### config.mk
export PLATFORM = asap7
export DESIGN_NAME = iddr_word_aligner
export DESIGN_NICKNAME = d
export VERILOG_FILES = /design/src/rtl/iddr_ctl_pkg.sv /design/src/rtl/iddr_gearbox.sv /design/src/rtl/iddr_word_aligner.sv
export SDC_FILE = /design/constraint.sdc
export NUM_CORES = 1
export LEC_CHECK = 0
export ABC_AREA = 0
export BUFFER_PORTS_ARGS = -buffer_cell BUFx2_ASAP7_75t_R
export CORE_ASPECT_RATIO = 0.5
export CORE_MARGIN = 1
export CORE_UTILIZATION = 45
export CORNER = TC
export CTS_CLUSTER_SIZE = 14
export DETAILED_ROUTE_END_ITERATION = 12
export HOLD_SLACK_MARGIN = 15.0
export SKIP_LAST_GASP = 1
export SYNTH_ARGS = -nofsm -noshare
export SYNTH_HDL_FRONTEND = slang
export SYNTH_SLANG_ARGS = --single-unit
### constraint.sdc
# times in ps, capacitances in fF
create_clock -name C -period 509 [get_ports C]
set_clock_uncertainty 10 [all_clocks]
set_input_delay 152.7 -clock C [delete_from_list [all_inputs] [get_ports C]]
set_output_delay 152.7 -clock C [all_outputs]
set_load 1 [all_outputs]
### src/rtl/iddr_ctl_pkg.sv
// Shared types and constants for the IDDR lane alignment controller.
package iddr_ctl_pkg;

    localparam int unsigned SlipCntW = 4;

    typedef enum logic [2:0] {
        StHold,
        StFill,
        StSearch,
        StSlip,
        StVerify,
        StLocked
    } state_e;

endpackage

### src/rtl/iddr_gearbox.sv
// 2:WORD_W gearbox: history shift register, word phase counter and bit-slip offset mux.
module iddr_gearbox
    import iddr_ctl_pkg::*;
#(
    parameter int unsigned WORD_W = 8
) (
    input  logic              clk,
    input  logic              rst,
    input  logic              ce,
    input  logic              q1,
    input  logic              q2,
    input  logic              slip,
    output logic [WORD_W-1:0] word,
    output logic              strobe,
    output logic              wrap
);

    localparam int unsigned HistW  = 2 * WORD_W;
    localparam int unsigned PhaseW = $clog2(WORD_W / 2);
    localparam int unsigned OffW   = $clog2(WORD_W);
    localparam logic [PhaseW-1:0] PhaseLast = PhaseW'(WORD_W / 2 - 1);
    localparam logic [OffW-1:0]   OffLast   = OffW'(WORD_W - 1);

    logic [HistW-1:0]  hist_q;
    logic [HistW-1:0]  hist_shift;
    logic [PhaseW-1:0] phase_q;
    logic [OffW-1:0]   offset_q;

    // Word and strobe see this edge's incoming pair, so compare on the shifted value.
    assign hist_shift = {hist_q[HistW-3:0], q1, q2};
    assign word       = hist_shift[offset_q +: WORD_W];
    assign strobe     = ce && (phase_q == PhaseLast);
    assign wrap       = slip && (offset_q == OffLast);

    always_ff @(posedge clk or posedge rst) begin
        if (rst) begin
            hist_q   <= '0;
            phase_q  <= '0;
            offset_q <= '0;
        end else begin
            if (ce) begin
                hist_q  <= hist_shift;
                phase_q <= strobe ? '0 : phase_q + 1'b1;
            end
            if (slip) begin
                offset_q <= wrap ? '0 : offset_q + 1'b1;
            end
        end
    end

endmodule

### src/rtl/iddr_word_aligner.sv
// IDDR lane sequencer: holds the IDDR in reset, then bit-slips the word boundary
// until the training pattern is seen MATCH_COUNT times in a row.
module iddr_word_aligner
    import iddr_ctl_pkg::*;
#(
    parameter int unsigned       WORD_W        = 8,
    parameter logic [WORD_W-1:0] TRAIN_PATTERN = 8'hB4,
    parameter int unsigned       MATCH_COUNT   = 4,
    parameter int unsigned       HOLD_CYCLES   = 8,
    parameter int unsigned       SETTLE_WORDS  = 2
) (
    input  logic                C,
    input  logic                R,
    input  logic                Q1,
    input  logic                Q2,
    input  logic                RETRAIN,
    output logic                IDDR_CE,
    output logic                IDDR_R,
    output logic [WORD_W-1:0]   DATA,
    output logic                DATA_VALID,
    output logic                LOCKED,
    output logic                TRAIN_FAIL,
    output logic [SlipCntW-1:0] SLIP_CNT
);

    localparam int unsigned HoldW   = $clog2(HOLD_CYCLES + 1);
    localparam int unsigned SettleW = $clog2(SETTLE_WORDS + 1);
    localparam int unsigned MatchW  = $clog2(MATCH_COUNT + 1);
    localparam logic [HoldW-1:0]   HoldLast   = HoldW'(HOLD_CYCLES - 1);
    localparam logic [SettleW-1:0] SettleLast = SettleW'(SETTLE_WORDS - 1);
    localparam logic [MatchW-1:0]  MatchLast  = MatchW'(MATCH_COUNT - 1);

    state_e              state_q;
    logic [HoldW-1:0]    hold_cnt_q;
    logic [SettleW-1:0]  settle_cnt_q;
    logic [MatchW-1:0]   match_cnt_q;
    logic                slip_q;
    logic [WORD_W-1:0]   word;
    logic                strobe;
    logic                slip_wrap;
    logic                retrain_go;
    logic                slip_fire;

    assign retrain_go = RETRAIN && (state_q != StHold);
    // A retrain cancels a pending slip so the offset is left untouched.
    assign slip_fire  = slip_q && !retrain_go;

    iddr_gearbox #(
        .WORD_W(WORD_W)
    ) u_gearbox (
        .clk    (C),
        .rst    (R),
        .ce     (IDDR_CE),
        .q1     (Q1),
        .q2     (Q2),
        .slip   (slip_fire),
        .word   (word),
        .strobe (strobe),
        .wrap   (slip_wrap)
    );

    always_ff @(posedge C or posedge R) begin
        if (R) begin
            state_q      <= StHold;
            hold_cnt_q   <= '0;
            settle_cnt_q <= '0;
            match_cnt_q  <= '0;
            slip_q       <= 1'b0;
            IDDR_R       <= 1'b1;
            IDDR_CE      <= 1'b0;
            DATA         <= '0;
            DATA_VALID   <= 1'b0;
            LOCKED       <= 1'b0;
            TRAIN_FAIL   <= 1'b0;
            SLIP_CNT     <= '0;
        end else begin
            DATA_VALID <= 1'b0;
            slip_q     <= 1'b0;
            if (slip_fire) begin
                if (SLIP_CNT != '1) SLIP_CNT <= SLIP_CNT + 1'b1;
                if (slip_wrap) TRAIN_FAIL <= 1'b1;
            end
            if (retrain_go) begin
                state_q      <= StSearch;
                LOCKED       <= 1'b0;
                TRAIN_FAIL   <= 1'b0;
                SLIP_CNT     <= '0;
                match_cnt_q  <= '0;
                settle_cnt_q <= '0;
            end else begin
                unique case (state_q)
                    StHold: begin
                        if (hold_cnt_q == HoldLast) begin
                            state_q    <= StFill;
                            hold_cnt_q <= '0;
                            IDDR_R     <= 1'b0;
                            IDDR_CE    <= 1'b1;
                        end else begin
                            hold_cnt_q <= hold_cnt_q + 1'b1;
                        end
                    end
                    StFill, StSlip: begin
                        if (strobe) begin
                            if (settle_cnt_q == SettleLast) begin
                                state_q      <= StSearch;
                                settle_cnt_q <= '0;
                            end else begin
                                settle_cnt_q <= settle_cnt_q + 1'b1;
                            end
                        end
                    end
                    StSearch, StVerify: begin
                        if (strobe) begin
                            if (word != TRAIN_PATTERN) begin
                                state_q      <= StSlip;
                                slip_q       <= 1'b1;
                                settle_cnt_q <= '0;
                                match_cnt_q  <= '0;
                            end else if ((state_q == StSearch && MATCH_COUNT == 1) ||
                                         (state_q == StVerify && match_cnt_q == MatchLast)) begin
                                state_q <= StLocked;
                                LOCKED  <= 1'b1;
                            end else if (state_q == StSearch) begin
                                state_q     <= StVerify;
                                match_cnt_q <= MatchW'(1);
                            end else begin
                                match_cnt_q <= match_cnt_q + 1'b1;
                            end
                        end
                    end
                    StLocked: begin
                        if (strobe) begin
                            DATA       <= word;
                            DATA_VALID <= 1'b1;
                        end
                    end
                    default: state_q <= StHold;
                endcase
            end
        end
    end

endmodule
### asap7_excerpts/config.mk
# Excerpt of asap7/config.mk
# The design's config.mk overrides what is set with ?=.
export DONT_USE_CELLS          = *x1p*_ASAP7* *xp*_ASAP7*
export DONT_USE_CELLS          += SDF* ICG*
export IO_PLACER_H             ?= M4
export IO_PLACER_V             ?= M5
export PLACE_DENSITY ?= 0.60
export MIN_ROUTING_LAYER       ?= M2
export MIN_CLK_ROUTING_LAYER   ?= M4
export MAX_ROUTING_LAYER       ?= M7
### asap7_excerpts/tech.lef
# Excerpt of asap7/lef/asap7_tech_1x_201209.lef
LAYER M2
  TYPE ROUTING ;
  DIRECTION HORIZONTAL ;
  WIDTH 0.018 ;
  PITCH 0.045 0.036 ;
END M2
LAYER M3
  TYPE ROUTING ;
  DIRECTION VERTICAL ;
  PITCH 0.036 ;
  WIDTH 0.018 ;
END M3
LAYER M4
  TYPE ROUTING ;
  DIRECTION HORIZONTAL ;
  PITCH 0.048 ;
  WIDTH 0.024 ;
END M4
LAYER M5
  TYPE ROUTING ;
  DIRECTION VERTICAL ;
  PITCH 0.048 ;
  WIDTH 0.024 ;
END M5
LAYER M6
  TYPE ROUTING ;
  DIRECTION HORIZONTAL ;
  PITCH 0.064 ;
  WIDTH 0.032 ;
END M6
LAYER M7
  TYPE ROUTING ;
  DIRECTION VERTICAL ;
  PITCH 0.064 ;
  WIDTH 0.032 ;
  TYPE ROUTING ;
  DIRECTION VERTICAL ;
END M7
# Excerpt of asap7/lef/asap7sc7p5t_28_R_1x_220121a.lef
SITE asap7sc7p5t
  CLASS CORE ;
  SIZE 0.054 BY 0.270 ;
END asap7sc7p5t
### asap7_excerpts/setRC.tcl
# Excerpt of asap7/setRC.tcl
# kohm/um and fF/um, for estimates until the routed wires are extracted.
set_layer_rc -layer M2 -resistance 4.62311E-02 -capacitance 1.84542E-01
set_layer_rc -layer M3 -resistance 3.63251E-02 -capacitance 1.53955E-01
set_layer_rc -layer M4 -resistance 2.03083E-02 -capacitance 1.89434E-01
set_layer_rc -layer M5 -resistance 1.93005E-02 -capacitance 1.71593E-01
set_layer_rc -layer M6 -resistance 1.18619E-02 -capacitance 1.76146E-01
set_layer_rc -layer M7 -resistance 1.25311E-02 -capacitance 1.47030E-01
set_wire_rc -signal -resistance 3.23151E-02 -capacitance 1.73323E-01
set_wire_rc -clock -resistance 5.13971E-02 -capacitance 1.44549E-01
### asap7_excerpts/cells.lib
/* Excerpt of the cell library that the flow read, with its values unchanged. It holds, for a
   selection of cell families, the type with the most instances after synthesis of the first run. It
   also covers part of the worst setup path after layout of the first run. Some of that path's arcs
   have their delay table, with only the index points near the path's slews and loads. Where several
   tables fit an arc's edges, the slowest sets its delay; tables that set no delay on this path are
   left out. All files have the units and conditions of the first. Other cells, attributes and
   tables are omitted. */
/* asap7/lib/NLDM/asap7sc7p5t_INVBUF_RVT_TT_nldm_220122.lib.gz */
library (asap7sc7p5t_INVBUF_RVT_TT_nldm_211120) {
  delay_model : table_lookup;
  capacitive_load_unit (1,ff);
  leakage_power_unit : "1pW";
  time_unit : "1ps";
  voltage_unit : "1V";
  nom_temperature : 25;
  nom_voltage : 0.7;
  operating_conditions (PVT_0P7V_25C) {
    process : 1;
    temperature : 25;
    voltage : 0.7;
  }
  lu_table_template (delay_template_7x7_x1) {
    variable_1 : input_net_transition;
    variable_2 : total_output_net_capacitance;
  }
  cell (BUFx6f_ASAP7_75t_R) {
    area : 0.1458;
    pin (Y) {
      direction : output;
      function : "A";
      timing () {
        related_pin : "A";
        timing_sense : positive_unate;
        timing_type : combinational;
        cell_fall (delay_template_7x7_x1) {
          index_1 ("20, 40, 80, 160");
          index_2 ("5.76, 11.52, 23.04");
          values ( \
            "23.4789, 27.2467, 33.9522", \
            "29.6023, 33.501, 40.2615", \
            "38.1133, 42.1747, 49.1103", \
            "49.6562, 54.0969, 61.3466" \
          );
        }
      }
    }
    pin (A) {
      direction : input;
      capacitance : 1.20287;
      rise_capacitance : 1.20169;
      fall_capacitance : 1.20287;
    }
  }
  cell (INVx1_ASAP7_75t_R) {
    area : 0.04374;
    leakage_power () {
      value : 51.1588;
    }
    pin (Y) {
      direction : output;
      function : "!A";
    }
    pin (A) {
      direction : input;
      capacitance : 0.619928;
      rise_capacitance : 0.619928;
      fall_capacitance : 0.619647;
    }
  }
}
/* asap7/lib/NLDM/asap7sc7p5t_OA_RVT_TT_nldm_211120.lib.gz */
library (asap7sc7p5t_OA_RVT_TT_nldm_211120) {
  lu_table_template (delay_template_7x7_x1) {
    variable_1 : input_net_transition;
    variable_2 : total_output_net_capacitance;
  }
  cell (OA211x2_ASAP7_75t_R) {
    area : 0.11664;
    pin (Y) {
      direction : output;
      function : "(A1 * B * C) + (A2 * B * C)";
      timing () {
        related_pin : "B";
        timing_sense : positive_unate;
        timing_type : combinational;
        when : "(A1 * A2 * C)";
        cell_fall (delay_template_7x7_x1) {
          index_1 ("5, 10, 20, 40");
          index_2 ("1.44, 2.88");
          values ( \
            "35.09, 39.0991", \
            "36.8354, 40.8781", \
            "40.1358, 44.159", \
            "47.7278, 51.6978" \
          );
        }
      }
    }
    pin (A1) {
      direction : input;
      capacitance : 0.488092;
      rise_capacitance : 0.483123;
      fall_capacitance : 0.488092;
    }
    pin (A2) {
      direction : input;
      capacitance : 0.516908;
      rise_capacitance : 0.516651;
      fall_capacitance : 0.516908;
    }
    pin (B) {
      direction : input;
      capacitance : 0.393812;
      rise_capacitance : 0.393812;
      fall_capacitance : 0.387549;
    }
    pin (C) {
      direction : input;
      capacitance : 0.404454;
      rise_capacitance : 0.404454;
      fall_capacitance : 0.395856;
    }
  }
}
/* asap7/lib/NLDM/asap7sc7p5t_SEQ_RVT_TT_nldm_220123.lib */
library (asap7sc7p5t_SEQ_RVT_TT_nldm_220123) {
  lu_table_template (delay_template_7x7) {
    variable_1 : input_net_transition;
    variable_2 : total_output_net_capacitance;
  }
  cell (DFFASRHQNx1_ASAP7_75t_R) {
    area : 0.37908;
    leakage_power () {
      value : 288.555;
    }
    pin (QN) {
      direction : output;
      function : "IQN";
      timing () {
        related_pin : "CLK";
        timing_sense : non_unate;
        timing_type : rising_edge;
        cell_fall (delay_template_7x7) {
          index_1 ("10, 20, 40");
          index_2 ("1.44, 2.88, 5.76");
          values ( \
            "59.8579, 68.9454, 82.3745", \
            "63.2169, 72.3062, 85.7377", \
            "68.8819, 77.9739, 91.4094" \
          );
        }
      }
    }
    pin (CLK) {
      direction : input;
      capacitance : 0.462899;
      rise_capacitance : 0.462899;
      fall_capacitance : 0.461096;
    }
    pin (D) {
      direction : input;
      capacitance : 0.561679;
      rise_capacitance : 0.561679;
      fall_capacitance : 0.558755;
    }
    pin (RESETN) {
      direction : input;
      capacitance : 0.73979;
      rise_capacitance : 0.73979;
      fall_capacitance : 0.737324;
    }
    pin (SETN) {
      direction : input;
      capacitance : 1.07945;
      rise_capacitance : 1.07724;
      fall_capacitance : 1.07945;
    }
    ff (IQN,IQNN) {
      clear : "!SETN";
      clocked_on : "CLK";
      next_state : "!D";
      preset : "!RESETN";
    }
  }
}
/* asap7/lib/NLDM/asap7sc7p5t_SIMPLE_RVT_TT_nldm_211120.lib.gz */
library (asap7sc7p5t_SIMPLE_RVT_TT_nldm_211120) {
  lu_table_template (delay_template_7x7_x1) {
    variable_1 : input_net_transition;
    variable_2 : total_output_net_capacitance;
  }
  cell (NAND2x1_ASAP7_75t_R) {
    area : 0.08748;
    leakage_power () {
      value : 91.2355;
    }
    pin (Y) {
      direction : output;
      function : "(!A) + (!B)";
    }
    pin (A) {
      direction : input;
      capacitance : 0.990183;
      rise_capacitance : 0.990183;
      fall_capacitance : 0.953971;
    }
    pin (B) {
      direction : input;
      capacitance : 0.990331;
      rise_capacitance : 0.988843;
      fall_capacitance : 0.990331;
    }
  }
  cell (NOR2x2_ASAP7_75t_R) {
    area : 0.1458;
    pin (Y) {
      direction : output;
      function : "(!A * !B)";
      timing () {
        related_pin : "A";
        timing_sense : negative_unate;
        timing_type : combinational;
        cell_rise (delay_template_7x7_x1) {
          index_1 ("5, 10, 20, 40");
          index_2 ("1.44, 2.88");
          values ( \
            "9.42473, 12.3153", \
            "10.9319, 13.8412", \
            "13.3093, 16.5588", \
            "16.4824, 20.3832" \
          );
        }
      }
    }
    pin (A) {
      direction : input;
      capacitance : 1.93079;
      rise_capacitance : 1.86264;
      fall_capacitance : 1.93079;
    }
    pin (B) {
      direction : input;
      capacitance : 2.05083;
      rise_capacitance : 2.05083;
      fall_capacitance : 2.04352;
    }
  }
  cell (OR3x1_ASAP7_75t_R) {
    area : 0.08748;
    pin (Y) {
      direction : output;
      function : "(A) + (B) + (C)";
      timing () {
        related_pin : "C";
        timing_sense : positive_unate;
        timing_type : combinational;
        cell_fall (delay_template_7x7_x1) {
          index_1 ("10, 20, 40, 80");
          index_2 ("0.72, 1.44, 2.88, 5.76");
          values ( \
            "29.074, 32.6708, 38.621, 48.8835", \
            "31.1625, 34.7543, 40.6799, 50.9759", \
            "34.8504, 38.4776, 44.4442, 54.7112", \
            "40.131, 43.9123, 50.0861, 60.5315" \
          );
        }
      }
    }
    pin (A) {
      direction : input;
      capacitance : 0.591509;
      rise_capacitance : 0.591509;
      fall_capacitance : 0.589412;
    }
    pin (B) {
      direction : input;
      capacitance : 0.553062;
      rise_capacitance : 0.541743;
      fall_capacitance : 0.553062;
    }
    pin (C) {
      direction : input;
      capacitance : 0.553348;
      rise_capacitance : 0.540973;
      fall_capacitance : 0.553348;
    }
  }
}
Cells and area after synthesis of the first run, for the excerpt's cell types
- cells by type (cell ; number ; area (um^2)):
    DFFASRHQNx1 ; 48 ; 18.196
    INVx1 ; 40 ; 1.750
    NAND2x1 ; 28 ; 2.449
    OR3x1 ; 14 ; 1.225
    OA211x2 ; 8 ; 0.933
    BUFx6f ; 3 ; 0.437
    NOR2x2 ; 1 ; 0.146
    types not in the excerpt (26) ; 146 ; 15.382
    total ; 288 ; 40.518

Cell delays on the worst setup path of the routed design of the first run
With extracted wires. A load is pins plus wire; the timer also models wire resistance, so a delay can differ from the table's value at that load.
- kind: reg2reg
- clock arrival at the launching flip-flop: 56.8 ps
- arc by arc (cell ; timing arc ; transitions ; input wire delay (ps) ; input transition (ps) ; fanout ; load capacitance (fF) ; arc delay (ps)):
    DFFASRHQNx1 ; CLK->QN ; rise->fall ; 0.0 ; 24.5 ; 4 ; 3.92 ; 78.3
    BUFx6f ; A->Y ; fall->fall ; 0.2 ; 46.3 ; 26 ; 22.19 ; 39.0
    OR2x2 ; B->Y ; fall->fall ; 2.7 ; 35.3 ; 1 ; 0.52 ; 29.6
    OA211x2 ; B->Y ; fall->fall ; 0.0 ; 8.7 ; 1 ; 0.70 ; 34.3
    OR3x1 ; C->Y ; fall->fall ; 0.1 ; 13.9 ; 2 ; 1.41 ; 33.3
    OA21x2 ; A2->Y ; fall->fall ; 0.1 ; 17.3 ; 1 ; 0.78 ; 25.8
    OR5x1 ; D->Y ; fall->fall ; 0.1 ; 9.0 ; 2 ; 1.81 ; 51.8
    OR3x1 ; C->Y ; fall->fall ; 0.4 ; 24.9 ; 2 ; 2.00 ; 37.9
    OA21x2 ; A1->Y ; fall->fall ; 0.1 ; 21.6 ; 3 ; 2.57 ; 30.7
    OA211x2 ; B->Y ; fall->fall ; 0.1 ; 15.4 ; 1 ; 2.06 ; 40.3
    NOR2x2 ; A->Y ; fall->rise ; 0.2 ; 18.1 ; 1 ; 0.60 ; 11.0
- arrival time: 472.9 ps
- data required time: 539.5 ps
- setup slack: 66.6 ps

==> impl_metrics.py, run 1 <==
metrics = {
    "clock_network": {
        "htreeDepth": 2,
        "cts_buffer_depth": 2,
        "cts_tree": "built",
        "ctsResizeCount": 0,
        "cts.sinks": 48,
        "postCtsHoldBufs": 0,
        "cts_buffers": 5,
        "root_buffer": "BUFx4",
        "clk_pin_slew_ps": 24,
        "clock_latency_ps": 59,
        "cts_setup_buffers": 0,
    },
    "logic_synthesis": {
        "synth-simple-area-share": 0.203,
        "synth_common_cells": "DFFASRHQNx1, INVx1, NAND2x1",
        "yosysTopAreaCell": "DFFASRHQNx1",
        "yosysMostFrequentCell": "DFFASRHQNx1",
        "synth-seq-cells": 48,
        "yosysSeqAreaShare": 0.449,
        "synthTopCellsByArea": "DFFASRHQNx1, OA21x2, NAND2x1",
        "yosys_most_used_dff": "DFFASRHQNx1",
        "yosys_warnings": 1,
        "synth_comb_area_leader": "compound AO/OA/AOI/OAI gates",
        "synth.avg_cell_area_sq_um": 0.141,
        "synth.top_cell.area_share": 0.449,
        "synth_compound_area_frac": 0.250,
        "synth_xor_area_frac": 0.0198,
        "synth_fa_ha_area_frac": 0,
        "ys_types": 33,
        "synth-async-reset-ratio": 1.00,
        "synth_cells": 288,
        "synth_area_sq_um": 40.5,
    },
    "floorplan": {
        "die_h_um": 8.71,
        "start_util": 0.467,
        "num_rows": 24,
        "die_w_um": 15.4,
        "ioPinCount": 22,
        "die-area_sq_um": 134,
        "design.core.area_sq_um": 86.8,
    },
    "setup_path": {
        "end_kind": "register",
        "crit_fanout": 26,
        "crit_type": "reg2reg",
        "cp_cell_sequence": "BUFx6f -> OR2x2 -> OA211x2 -> OR3x1 -> OA21x2 -> OR5x1 -> OR3x1 -> OA21x2 -> OA211x2 -> NOR2x2",
        "required_ps": 540,
        "cp_slowest_cell": "DFFASRHQNx1",
        "arrival_ps": 473,
        "cpPeakStageDelay_ps": 78,
        "startpoint_type": "register",
    },
    "grt": {
        "grt_pass1_vias": 2454,
        "grt_max_degree": 36,
        "grt_usage": 0.0669,
        "grt_first_pass_wirelength_um": 1170,
        "grt.overflow.total": 0,
    },
    "finish": {
        "layout.nets": 359,
        "finish.utilization": 0.523,
        "area_growth_pct": 12.0,
        "fillCellCount": 460,
        "n_antenna_cell": 0,
        "ff_latch_area_sq_um": 18.2,
        "drive_gt1_frac": 0.273,
        "multi_input_comb_area_sq_um": 19.2,
        "finalNonFillerCells": 403,
    },
    "timing": {
        "hold_viol": 0,
        "slew_headroom": 0.624,
        "setup_viol": 0,
        "post-route-period-util": 0.869,
        "rsz0062_at_grt": "no",
        "max_freq_mhz": 2260,
        "tns_ps": 0,
        "post-route-min-period_ps": 442,
        "worst_hold_slack_ps": 46.4,
        "tightest_slew_ps": 120,
        "finalMaxSlewViolations": 0,
    },
    "drt": {
        "drc": 0,
        "dr.pass1.iters": 4,
        "avgRoutedWirePerCell_um": 1.76,
        "postRouteAntennaNets": 0,
        "initialDrtViolationCount": 118,
        "wirelength_um": 711,
        "vias_per_cell": 6.88,
        "vias": 2774,
    },
    "place": {
        "globalplace.congestion": 0.536,
        "place_inst": 395,
        "io_buffers": 21,
        "dp_hpwl_um": 528,
    },
    "run": {
        "max-cap-violations": 0,
    },
    "pwr": {
        "ir_drop_mv": 2.40,
        "p_per_area_mw_per_mm2": 11100,
        "p_leak_nw": 30.6,
    },
    "run_status": {
        "status": "finished clean",
    },
    "min_path": {
        "min_path_type": "reg2reg",
    },
}
-- per-stage QoR --
stage / worst slack [ps] / instance area (sq um) / power (mW)
final: 66.6 / 45.4 / 0.504
after global routing: 56.8 / 45.4 / 0.525
after CTS: 66.5 / 45.4 / 0.506
after detailed placement: 18.7 / 44.5 / 0.443
after global placement: 22.6 / 44.5 / 0.441
after floorplan: 52.3 / 42.6 / 0.425
-- layout make-up --
type | count | share of cell area
repair buffers | 24 | 0.0408
flip-flops and latches | 48 | 0.401
inverters | 41 | 0.0405
multi-input cells | 186 | 0.422
well taps | 48 | 0.0308
clock buffers | 8 | 0.0183
tie cells | 48 | 0.0463
-- cells by family after synthesis --
| kind of cell | Yosys count |
|---|---|
| AND/OR/NAND/NOR | 91 |
| AO/OA/AOI/OAI | 90 |
| buffers and inverters | 53 |
| flip-flops | 48 |
| XOR/XNOR | 5 |
| other | 1 |
-- sequential cells by signal (all words and copies together) (netlist names) --
register	count
state_q	3
match_cnt_q	3
LOCKED	1
settle_cnt_q	2
u_gearbox.phase_q	2
hold_cnt_q	4
SLIP_CNT	4
TRAIN_FAIL	1
DATA_VALID	1
u_gearbox.hist_q	13
slip_q	1
IDDR_CE	1
DATA	8
IDDR_R	1
u_gearbox.offset_q	3
-- per-layer routing --
| metal | vias up | wire length [um] | global-route usage |
|---|---|---|---|
| M7 | - | 0 | 0 |
| M6 | 0 | 0 | 0 |
| M5 | 0 | 15 | 0.0144 |
| M4 | 27 | 43 | 0.0211 |
| M3 | 115 | 329 | 0.125 |
| M2 | 1577 | 322 | 0.165 |
| M1 | 1055 | - | - |
-- power breakdown --
part / switching, mW / internal [mW]
Combinational: 0.139 / 0.126
Sequential: 0.0388 / 0.137
Clock: 0.0346 / 0.0283
Total: 0.212 / 0.292
-- worst paths after layout --
check	startpoint	endpoint	slack (ps)	depth (start not counted)
min in group asynchronous	R	u_gearbox.phase_q[0]	91	2
hold reg to reg	match_cnt_q[2]	match_cnt_q[2]	46	1
setup reg to reg	u_gearbox.offset_q[0]	state_q[0]	67	10
setup / recovery	u_gearbox.offset_q[0]	state_q[0]	67	10
max in group asynchronous	R	u_gearbox.hist_q[10]	299	3
hold / removal	match_cnt_q[2]	match_cnt_q[2]	46	1
-- cells in the final DEF, fill, tap and decap left out, types with 2 or more instances in the layout --
| cell | n |
|---|---|
| OR4x1 | 3 |
| DFFASRHQNx1 | 48 |
| OR3x1 | 14 |
| OAI21x1 | 8 |
| XOR2x2 | 2 |
| XNOR2x2 | 3 |
| OA211x2 | 8 |
| OR2x2 | 3 |
| NOR2x1 | 11 |
| OA21x2 | 25 |
| AO221x1 | 4 |
| AND2x2 | 20 |
| BUFx4 | 5 |
| OR5x1 | 2 |
| AND3x1 | 7 |
| NAND2x1 | 28 |
| TIEHIx1 | 48 |
| AOI211x1 | 3 |
| BUFx3 | 2 |
| AO21x1 | 18 |
| INVx1 | 39 |
| AO32x1 | 2 |
| AO22x1 | 8 |
| AOI21x1 | 11 |
| BUFx2 | 23 |
-- worst max-delay path: cells and delay by family (launching register included) --
kind / cells / cell delay [ps]
AO/OA/AOI/OAI: 4 / 131
buffers and inverters: 1 / 39
flip-flops: 1 / 78
AND/OR/NAND/NOR: 5 / 164
(Power assumes the default switching activity.)
==> run 2, diff against run 1 <==
--- a/config.mk
+++ b/config.mk
@@ -14,6 +14,7 @@
 export CTS_CLUSTER_SIZE = 14
 export DETAILED_ROUTE_END_ITERATION = 12
 export HOLD_SLACK_MARGIN = 15.0
+export MAX_ROUTING_LAYER = M5
 export SKIP_LAST_GASP = 1
 export SYNTH_ARGS = -nofsm -noshare
 export SYNTH_HDL_FRONTEND = slang
==> run 2 against run 1 <==
Against the previous run: clock power rose by 4.1%; design area barely moved; wire length decreased by 2.1%; power is 0.45% higher; setup slack improved by 2.4 ps; critical endpoint unchanged; largest power group unchanged; highest routed layer unchanged.
==> impl_metrics.py, run 2 (synthesized netlist as in run 1, its figures left out) <==
metrics = {
    "setup_path": {
        "startpoint_type": "register",
        "end_kind": "register",
        "crit_fanout": 26,
        "required_ps": 540,
        "arrival_ps": 471,
        "crit_type": "reg2reg",
    },
    "finish": {
        "final_cell_mix": "DFFASRHQNx1, TIEHIx1, INVx1, NAND2x1, OA21x2",
        "area_growth_pct": 12.1,
        "top_regs": "u_gearbox.hist_q: 13 flops, DATA: 8 flops",
        "post-route-cell-area_sq_um": 45.4,
        "drive_gt1_frac": 0.271,
        "multi_input_comb_area_sq_um": 19.2,
        "n_antenna_cell": 0,
        "largest_register_ffs": 13,
        "ff_latch_area_sq_um": 18.2,
        "fillCellCount": 480,
        "layout.nets": 359,
        "regMostFlops": "u_gearbox.hist_q",
        "finalNonFillerCells": 402,
    },
    "floorplan": {
        "start_util": 0.467,
        "design.core.area_sq_um": 86.8,
        "num_rows": 24,
        "die_h_um": 8.71,
        "die-area_sq_um": 134,
        "die_w_um": 15.4,
        "ioPinCount": 22,
    },
    "place": {
        "place_inst": 395,
        "globalplace.congestion": 0.605,
        "place_area_sq_um": 44.5,
        "dp_hpwl_um": 529,
        "io_buffers": 21,
        "dp_slack_ps": 18.3,
    },
    "grt": {
        "grt_first_pass_wirelength_um": 1180,
        "use_m4": 0.0231,
        "grt_pass1_vias": 2499,
        "grt_max_degree": 36,
        "grt.overflow.total": 0,
        "top_usage_layer": "M2",
        "use_m3": 0.125,
        "grt_usage": 0.0871,
        "grtUsagem2": 0.164,
    },
    "clock_network": {
        "cts.sinks": 48,
        "ctsResizeCount": 0,
        "root_buffer": "BUFx4",
        "clk_pin_slew_ps": 24,
        "cts_buffers": 5,
        "cts_setup_buffers": 0,
        "postCtsHoldBufs": 0,
        "cts_tree": "built",
        "cts_buffer_depth": 2,
        "clock_latency_ps": 58,
        "htreeDepth": 2,
    },
    "timing": {
        "hold_viol": 0,
        "slew_headroom": 0.634,
        "max_freq_mhz": 2270,
        "tightest_slew_ps": 117,
        "rsz0062_at_grt": "no",
        "setup_ws_ps": 69.0,
        "post-route-period-util": 0.864,
        "tns_ps": 0,
        "finalMaxSlewViolations": 0,
        "post-route-min-period_ps": 440,
        "setup_viol": 0,
    },
    "drt": {
        "vias_per_cell": 6.79,
        "dr.pass1.iters": 2,
        "drc": 0,
        "wirelength_um": 696,
        "avgRoutedWirePerCell_um": 1.73,
        "vias": 2728,
        "initialDrtViolationCount": 98,
        "postRouteAntennaNets": 0,
    },
    "pwr": {
        "p_leak_nw": 30.7,
        "p_per_area_mw_per_mm2": 11200,
        "ir_drop_mv": 2.37,
    },
    "run": {
        "max-cap-violations": 0,
    },
    "run_status": {
        "status": "finished clean",
    },
    "min_path": {
        "min_path_type": "reg2reg",
    },
}
## run 2: cell count changes in the layout (fill, tap and decap cells not counted)
| cell | delta |
|---|---|
| BUFx8 | +1 |
| BUFx2 | -2 |
## run 2: path summary, 6_finish.rpt
kind | startpoint | to | slack, ps | cells past startpoint
worst max register to register | u_gearbox.offset_q[0] | state_q[0] | 69 | 10
worst min register to register | match_cnt_q[2] | match_cnt_q[2] | 45 | 1
max in group asynchronous | R | SLIP_CNT[1] | 302 | 3
worst min-delay path | match_cnt_q[2] | match_cnt_q[2] | 45 | 1
min in group asynchronous | R | u_gearbox.phase_q[0] | 91 | 2
worst max-delay path | u_gearbox.offset_q[0] | state_q[0] | 69 | 10
## run 2: routing by layer
metal  routed length, um  share of wire
M2                   306           0.44
M3                   324           0.47
M4                    47          0.068
M5                    17          0.024
M6                     0              0
M7                     0              0
## run 2: power by group
| part | switching, mW | internal (mW) | total [mW] |
|---|---|---|---|
| logic | 0.139 | 0.126 | 0.265 |
| clock network | 0.0345 | 0.0310 | 0.0655 |
| registers | 0.0385 | 0.137 | 0.175 |
## run 2: critical path, cell delays in order, from the launching register on
cell and delay, ps:
DFFASRHQNx1 78, BUFx6f 39, OR2x2 30, OA211x2 34
OR3x1 33, OA21x2 25, OR5x1 51, OR3x1 38
OA21x2 31, OA211x2 40, NOR2x2 11
## run 2: metrics by stage
| step | utilization | power, mW | hold WS, ps |
|---|---|---|---|
| 3_3_place_gp | 0.513 | 0.441 | 46.8 |
| 2_1_floorplan | - | 0.425 | 43.2 |
| 4_1_cts | 0.523 | 0.508 | 45.4 |
| 5_1_grt | 0.523 | 0.528 | 47.7 |
| 3_5_place_dp | 0.513 | 0.443 | 46.2 |
| 6_report | 0.523 | 0.506 | 45.5 |
## run 2: layout make-up
| cell class | count | area share |
|---|---|---|
| clock buffer | 7 | 0.0189 |
| inverter | 41 | 0.0405 |
| multi-input combinational | 186 | 0.422 |
| sequential | 48 | 0.401 |
| tap | 48 | 0.0308 |
| tie | 48 | 0.0462 |
| timing repair buffer | 24 | 0.0408 |
==> run 3, diff against run 2 <==
--- a/config.mk
+++ b/config.mk
@@ -15,6 +15,7 @@
 export DETAILED_ROUTE_END_ITERATION = 12
 export HOLD_SLACK_MARGIN = 15.0
 export MAX_ROUTING_LAYER = M5
+export PLACE_DENSITY_LB_ADDON = 0.12
 export SKIP_LAST_GASP = 1
 export SYNTH_ARGS = -nofsm -noshare
 export SYNTH_HDL_FRONTEND = slang
==> run 3 against run 2 <==
Against the previous run: clock power shrank 0.8%; hold slack lost 0.38 ps; largest cell class unchanged; largest power group unchanged; clock-buffer cell count unchanged.
==> impl_metrics.py, run 3 (synthesized netlist as in run 1, its figures left out) <==
metrics = {
    "clock_network": {
        "clock_latency_ps": 59,
        "cts.sinks": 48,
        "cts_tree": "built",
        "htreeDepth": 2,
        "clk_pin_slew_ps": 28,
        "cts_buffer_depth": 2,
        "cts_setup_buffers": 0,
        "cts_buffers": 5,
        "root_buffer": "BUFx4",
        "postCtsHoldBufs": 0,
        "ctsResizeCount": 0,
    },
    "timing": {
        "slew_headroom": 0.643,
        "max_freq_mhz": 2320,
        "post-route-min-period_ps": 430,
        "setup_viol": 0,
        "rsz0062_at_grt": "no",
        "hold_viol": 0,
        "post-route-period-util": 0.846,
        "tns_ps": 0,
        "finalMaxSlewViolations": 0,
        "tightest_slew_ps": 114,
    },
    "finish": {
        "area_growth_pct": 12.1,
        "regMostFlops": "u_gearbox.hist_q",
        "largest_register_ffs": 13,
        "top_regs": "u_gearbox.hist_q: 13 flops, DATA: 8 flops",
        "drive_gt1_frac": 0.273,
        "layout.nets": 359,
        "final_cell_mix": "DFFASRHQNx1, TIEHIx1, INVx1, NAND2x1, OA21x2",
        "n_antenna_cell": 0,
    },
    "grt": {
        "grt_first_pass_wirelength_um": 1160,
        "grt_usage": 0.0857,
        "use_m3": 0.122,
        "grt.overflow.total": 0,
        "use_m4": 0.0208,
        "grtUsagem2": 0.164,
        "top_usage_layer": "M2",
        "grt_pass1_vias": 2482,
        "grt_max_degree": 36,
    },
    "floorplan": {
        "die_w_um": 15.4,
        "start_util": 0.467,
        "die-area_sq_um": 134,
        "ioPinCount": 22,
        "design.core.area_sq_um": 86.8,
        "die_h_um": 8.71,
        "num_rows": 24,
    },
    "pwr": {
        "swShare": 0.422,
        "total_power_uw": 505,
        "clkPwrFrac": 0.129,
        "p_int_uw": 292,
        "ir_drop_mv": 2.32,
        "p_per_area_mw_per_mm2": 11100,
        "comb_power_share": 0.527,
        "p_leak_nw": 30.6,
        "p_sw_uw": 213,
        "seq_power_share": 0.345,
    },
    "drt": {
        "drc": 0,
        "wirelength_um": 696,
        "wl_m4_um": 48,
        "initialDrtViolationCount": 145,
        "m2Wirelength_um": 304,
        "wl_m3_um": 327,
        "dr.pass1.iters": 4,
        "postRouteAntennaNets": 0,
        "vias": 2739,
        "avgRoutedWirePerCell_um": 1.73,
        "vias_per_cell": 6.80,
    },
    "setup_path": {
        "path_delay_family": "compound AO/OA/AOI/OAI gates",
        "cp_slowest_cell": "DFFASRHQNx1",
        "crit_type": "reg2reg",
        "cp_cell_sequence": "INVx1 -> OA211x2 -> OR3x1 -> OA21x2 -> OR5x1 -> OR3x1 -> OA21x2 -> OA211x2 -> NOR2x2",
        "startpoint_type": "register",
        "crit_fanout": 10,
        "required_ps": 540,
        "arrival_ps": 462,
        "cpPeakStageDelay_ps": 93,
        "crit_buf_inv": 1,
        "end_kind": "register",
    },
    "place": {
        "dp_hpwl_um": 519,
        "globalplace.congestion": 0.602,
        "io_buffers": 21,
    },
    "run": {
        "max-cap-violations": 0,
    },
    "min_path": {
        "min_path_type": "reg2reg",
    },
    "run_status": {
        "status": "finished clean",
    },
}
==> run 3: cell types whose count changed in the layout (fill, tap and decap cells not counted) <==
cell,before,now
BUFx8,2,0
BUFx10,0,1
BUFx2,21,22
INVx3,1,2
==> run 3: final timing paths <==
check                                           start                    to  slack, ps  cells past startpoint
worst min-delay path                   match_cnt_q[2]        match_cnt_q[2]         45                      1
worst min register to register         match_cnt_q[2]        match_cnt_q[2]         45                      1
worst max-delay path            u_gearbox.offset_q[1]            state_q[0]         79                      9
worst max register to register  u_gearbox.offset_q[1]            state_q[0]         79                      9
max in group asynchronous                           R               DATA[3]        303                      3
min in group asynchronous                           R  u_gearbox.phase_q[0]         90                      2
==> run 3: power groups by stage <==
stage	Sequential [mW]	Combinational [mW]	Clock [mW]
global route	0.177	0.279	0.0696
detailed placement	0.178	0.265	0
finish	0.174	0.266	0.0650
CTS	0.174	0.266	0.0668
global placement	0.177	0.264	0
floorplan	0.168	0.257	0
==> run 3: worst register-to-register path, stage by stage, from the launching register on <==
cell and delay (ps):
DFFASRHQNx1 93, INVx1 34, OA211x2 50, OR3x1 33, OA21x2 20, OR5x1 53, OR3x1 38, OA21x2 31
OA211x2 40, NOR2x2 11
==> run 3: layout make-up <==
cell class              count  area, sq um
clock inverters             1       0.0729
multi-input cells         186         19.2
tie cells                  48         2.10
repair buffers             24         1.85
flip-flops and latches     48         18.2
inverters                  41         1.84
clock buffers               7        0.787
well taps                  48         1.40
fillers                   475         41.4
==> run 3: stage by stage <==
step / utilization / instance area (sq um) / hold WS [ps] / setup slack [ps] / instances
floorplan: - / 42.6 / 43.2 / 52.3 / 335
global placement: 0.513 / 44.5 / 46.5 / 22.7 / 395
detailed placement: 0.513 / 44.5 / 45.6 / 19.7 / 395
CTS: 0.523 / 45.4 / 45.8 / 82.8 / 403
global route: 0.523 / 45.4 / 47.8 / 71.1 / 403
finish: 0.523 / 45.4 / 45.1 / 78.5 / 403
==> run 3: routing by layer <==
metal  vias up  part of all wire
M7           -                 0
M2        1543              0.44
M5           0             0.022
M1        1055                 -
M6           0                 0
M3         117              0.47
M4          24             0.069
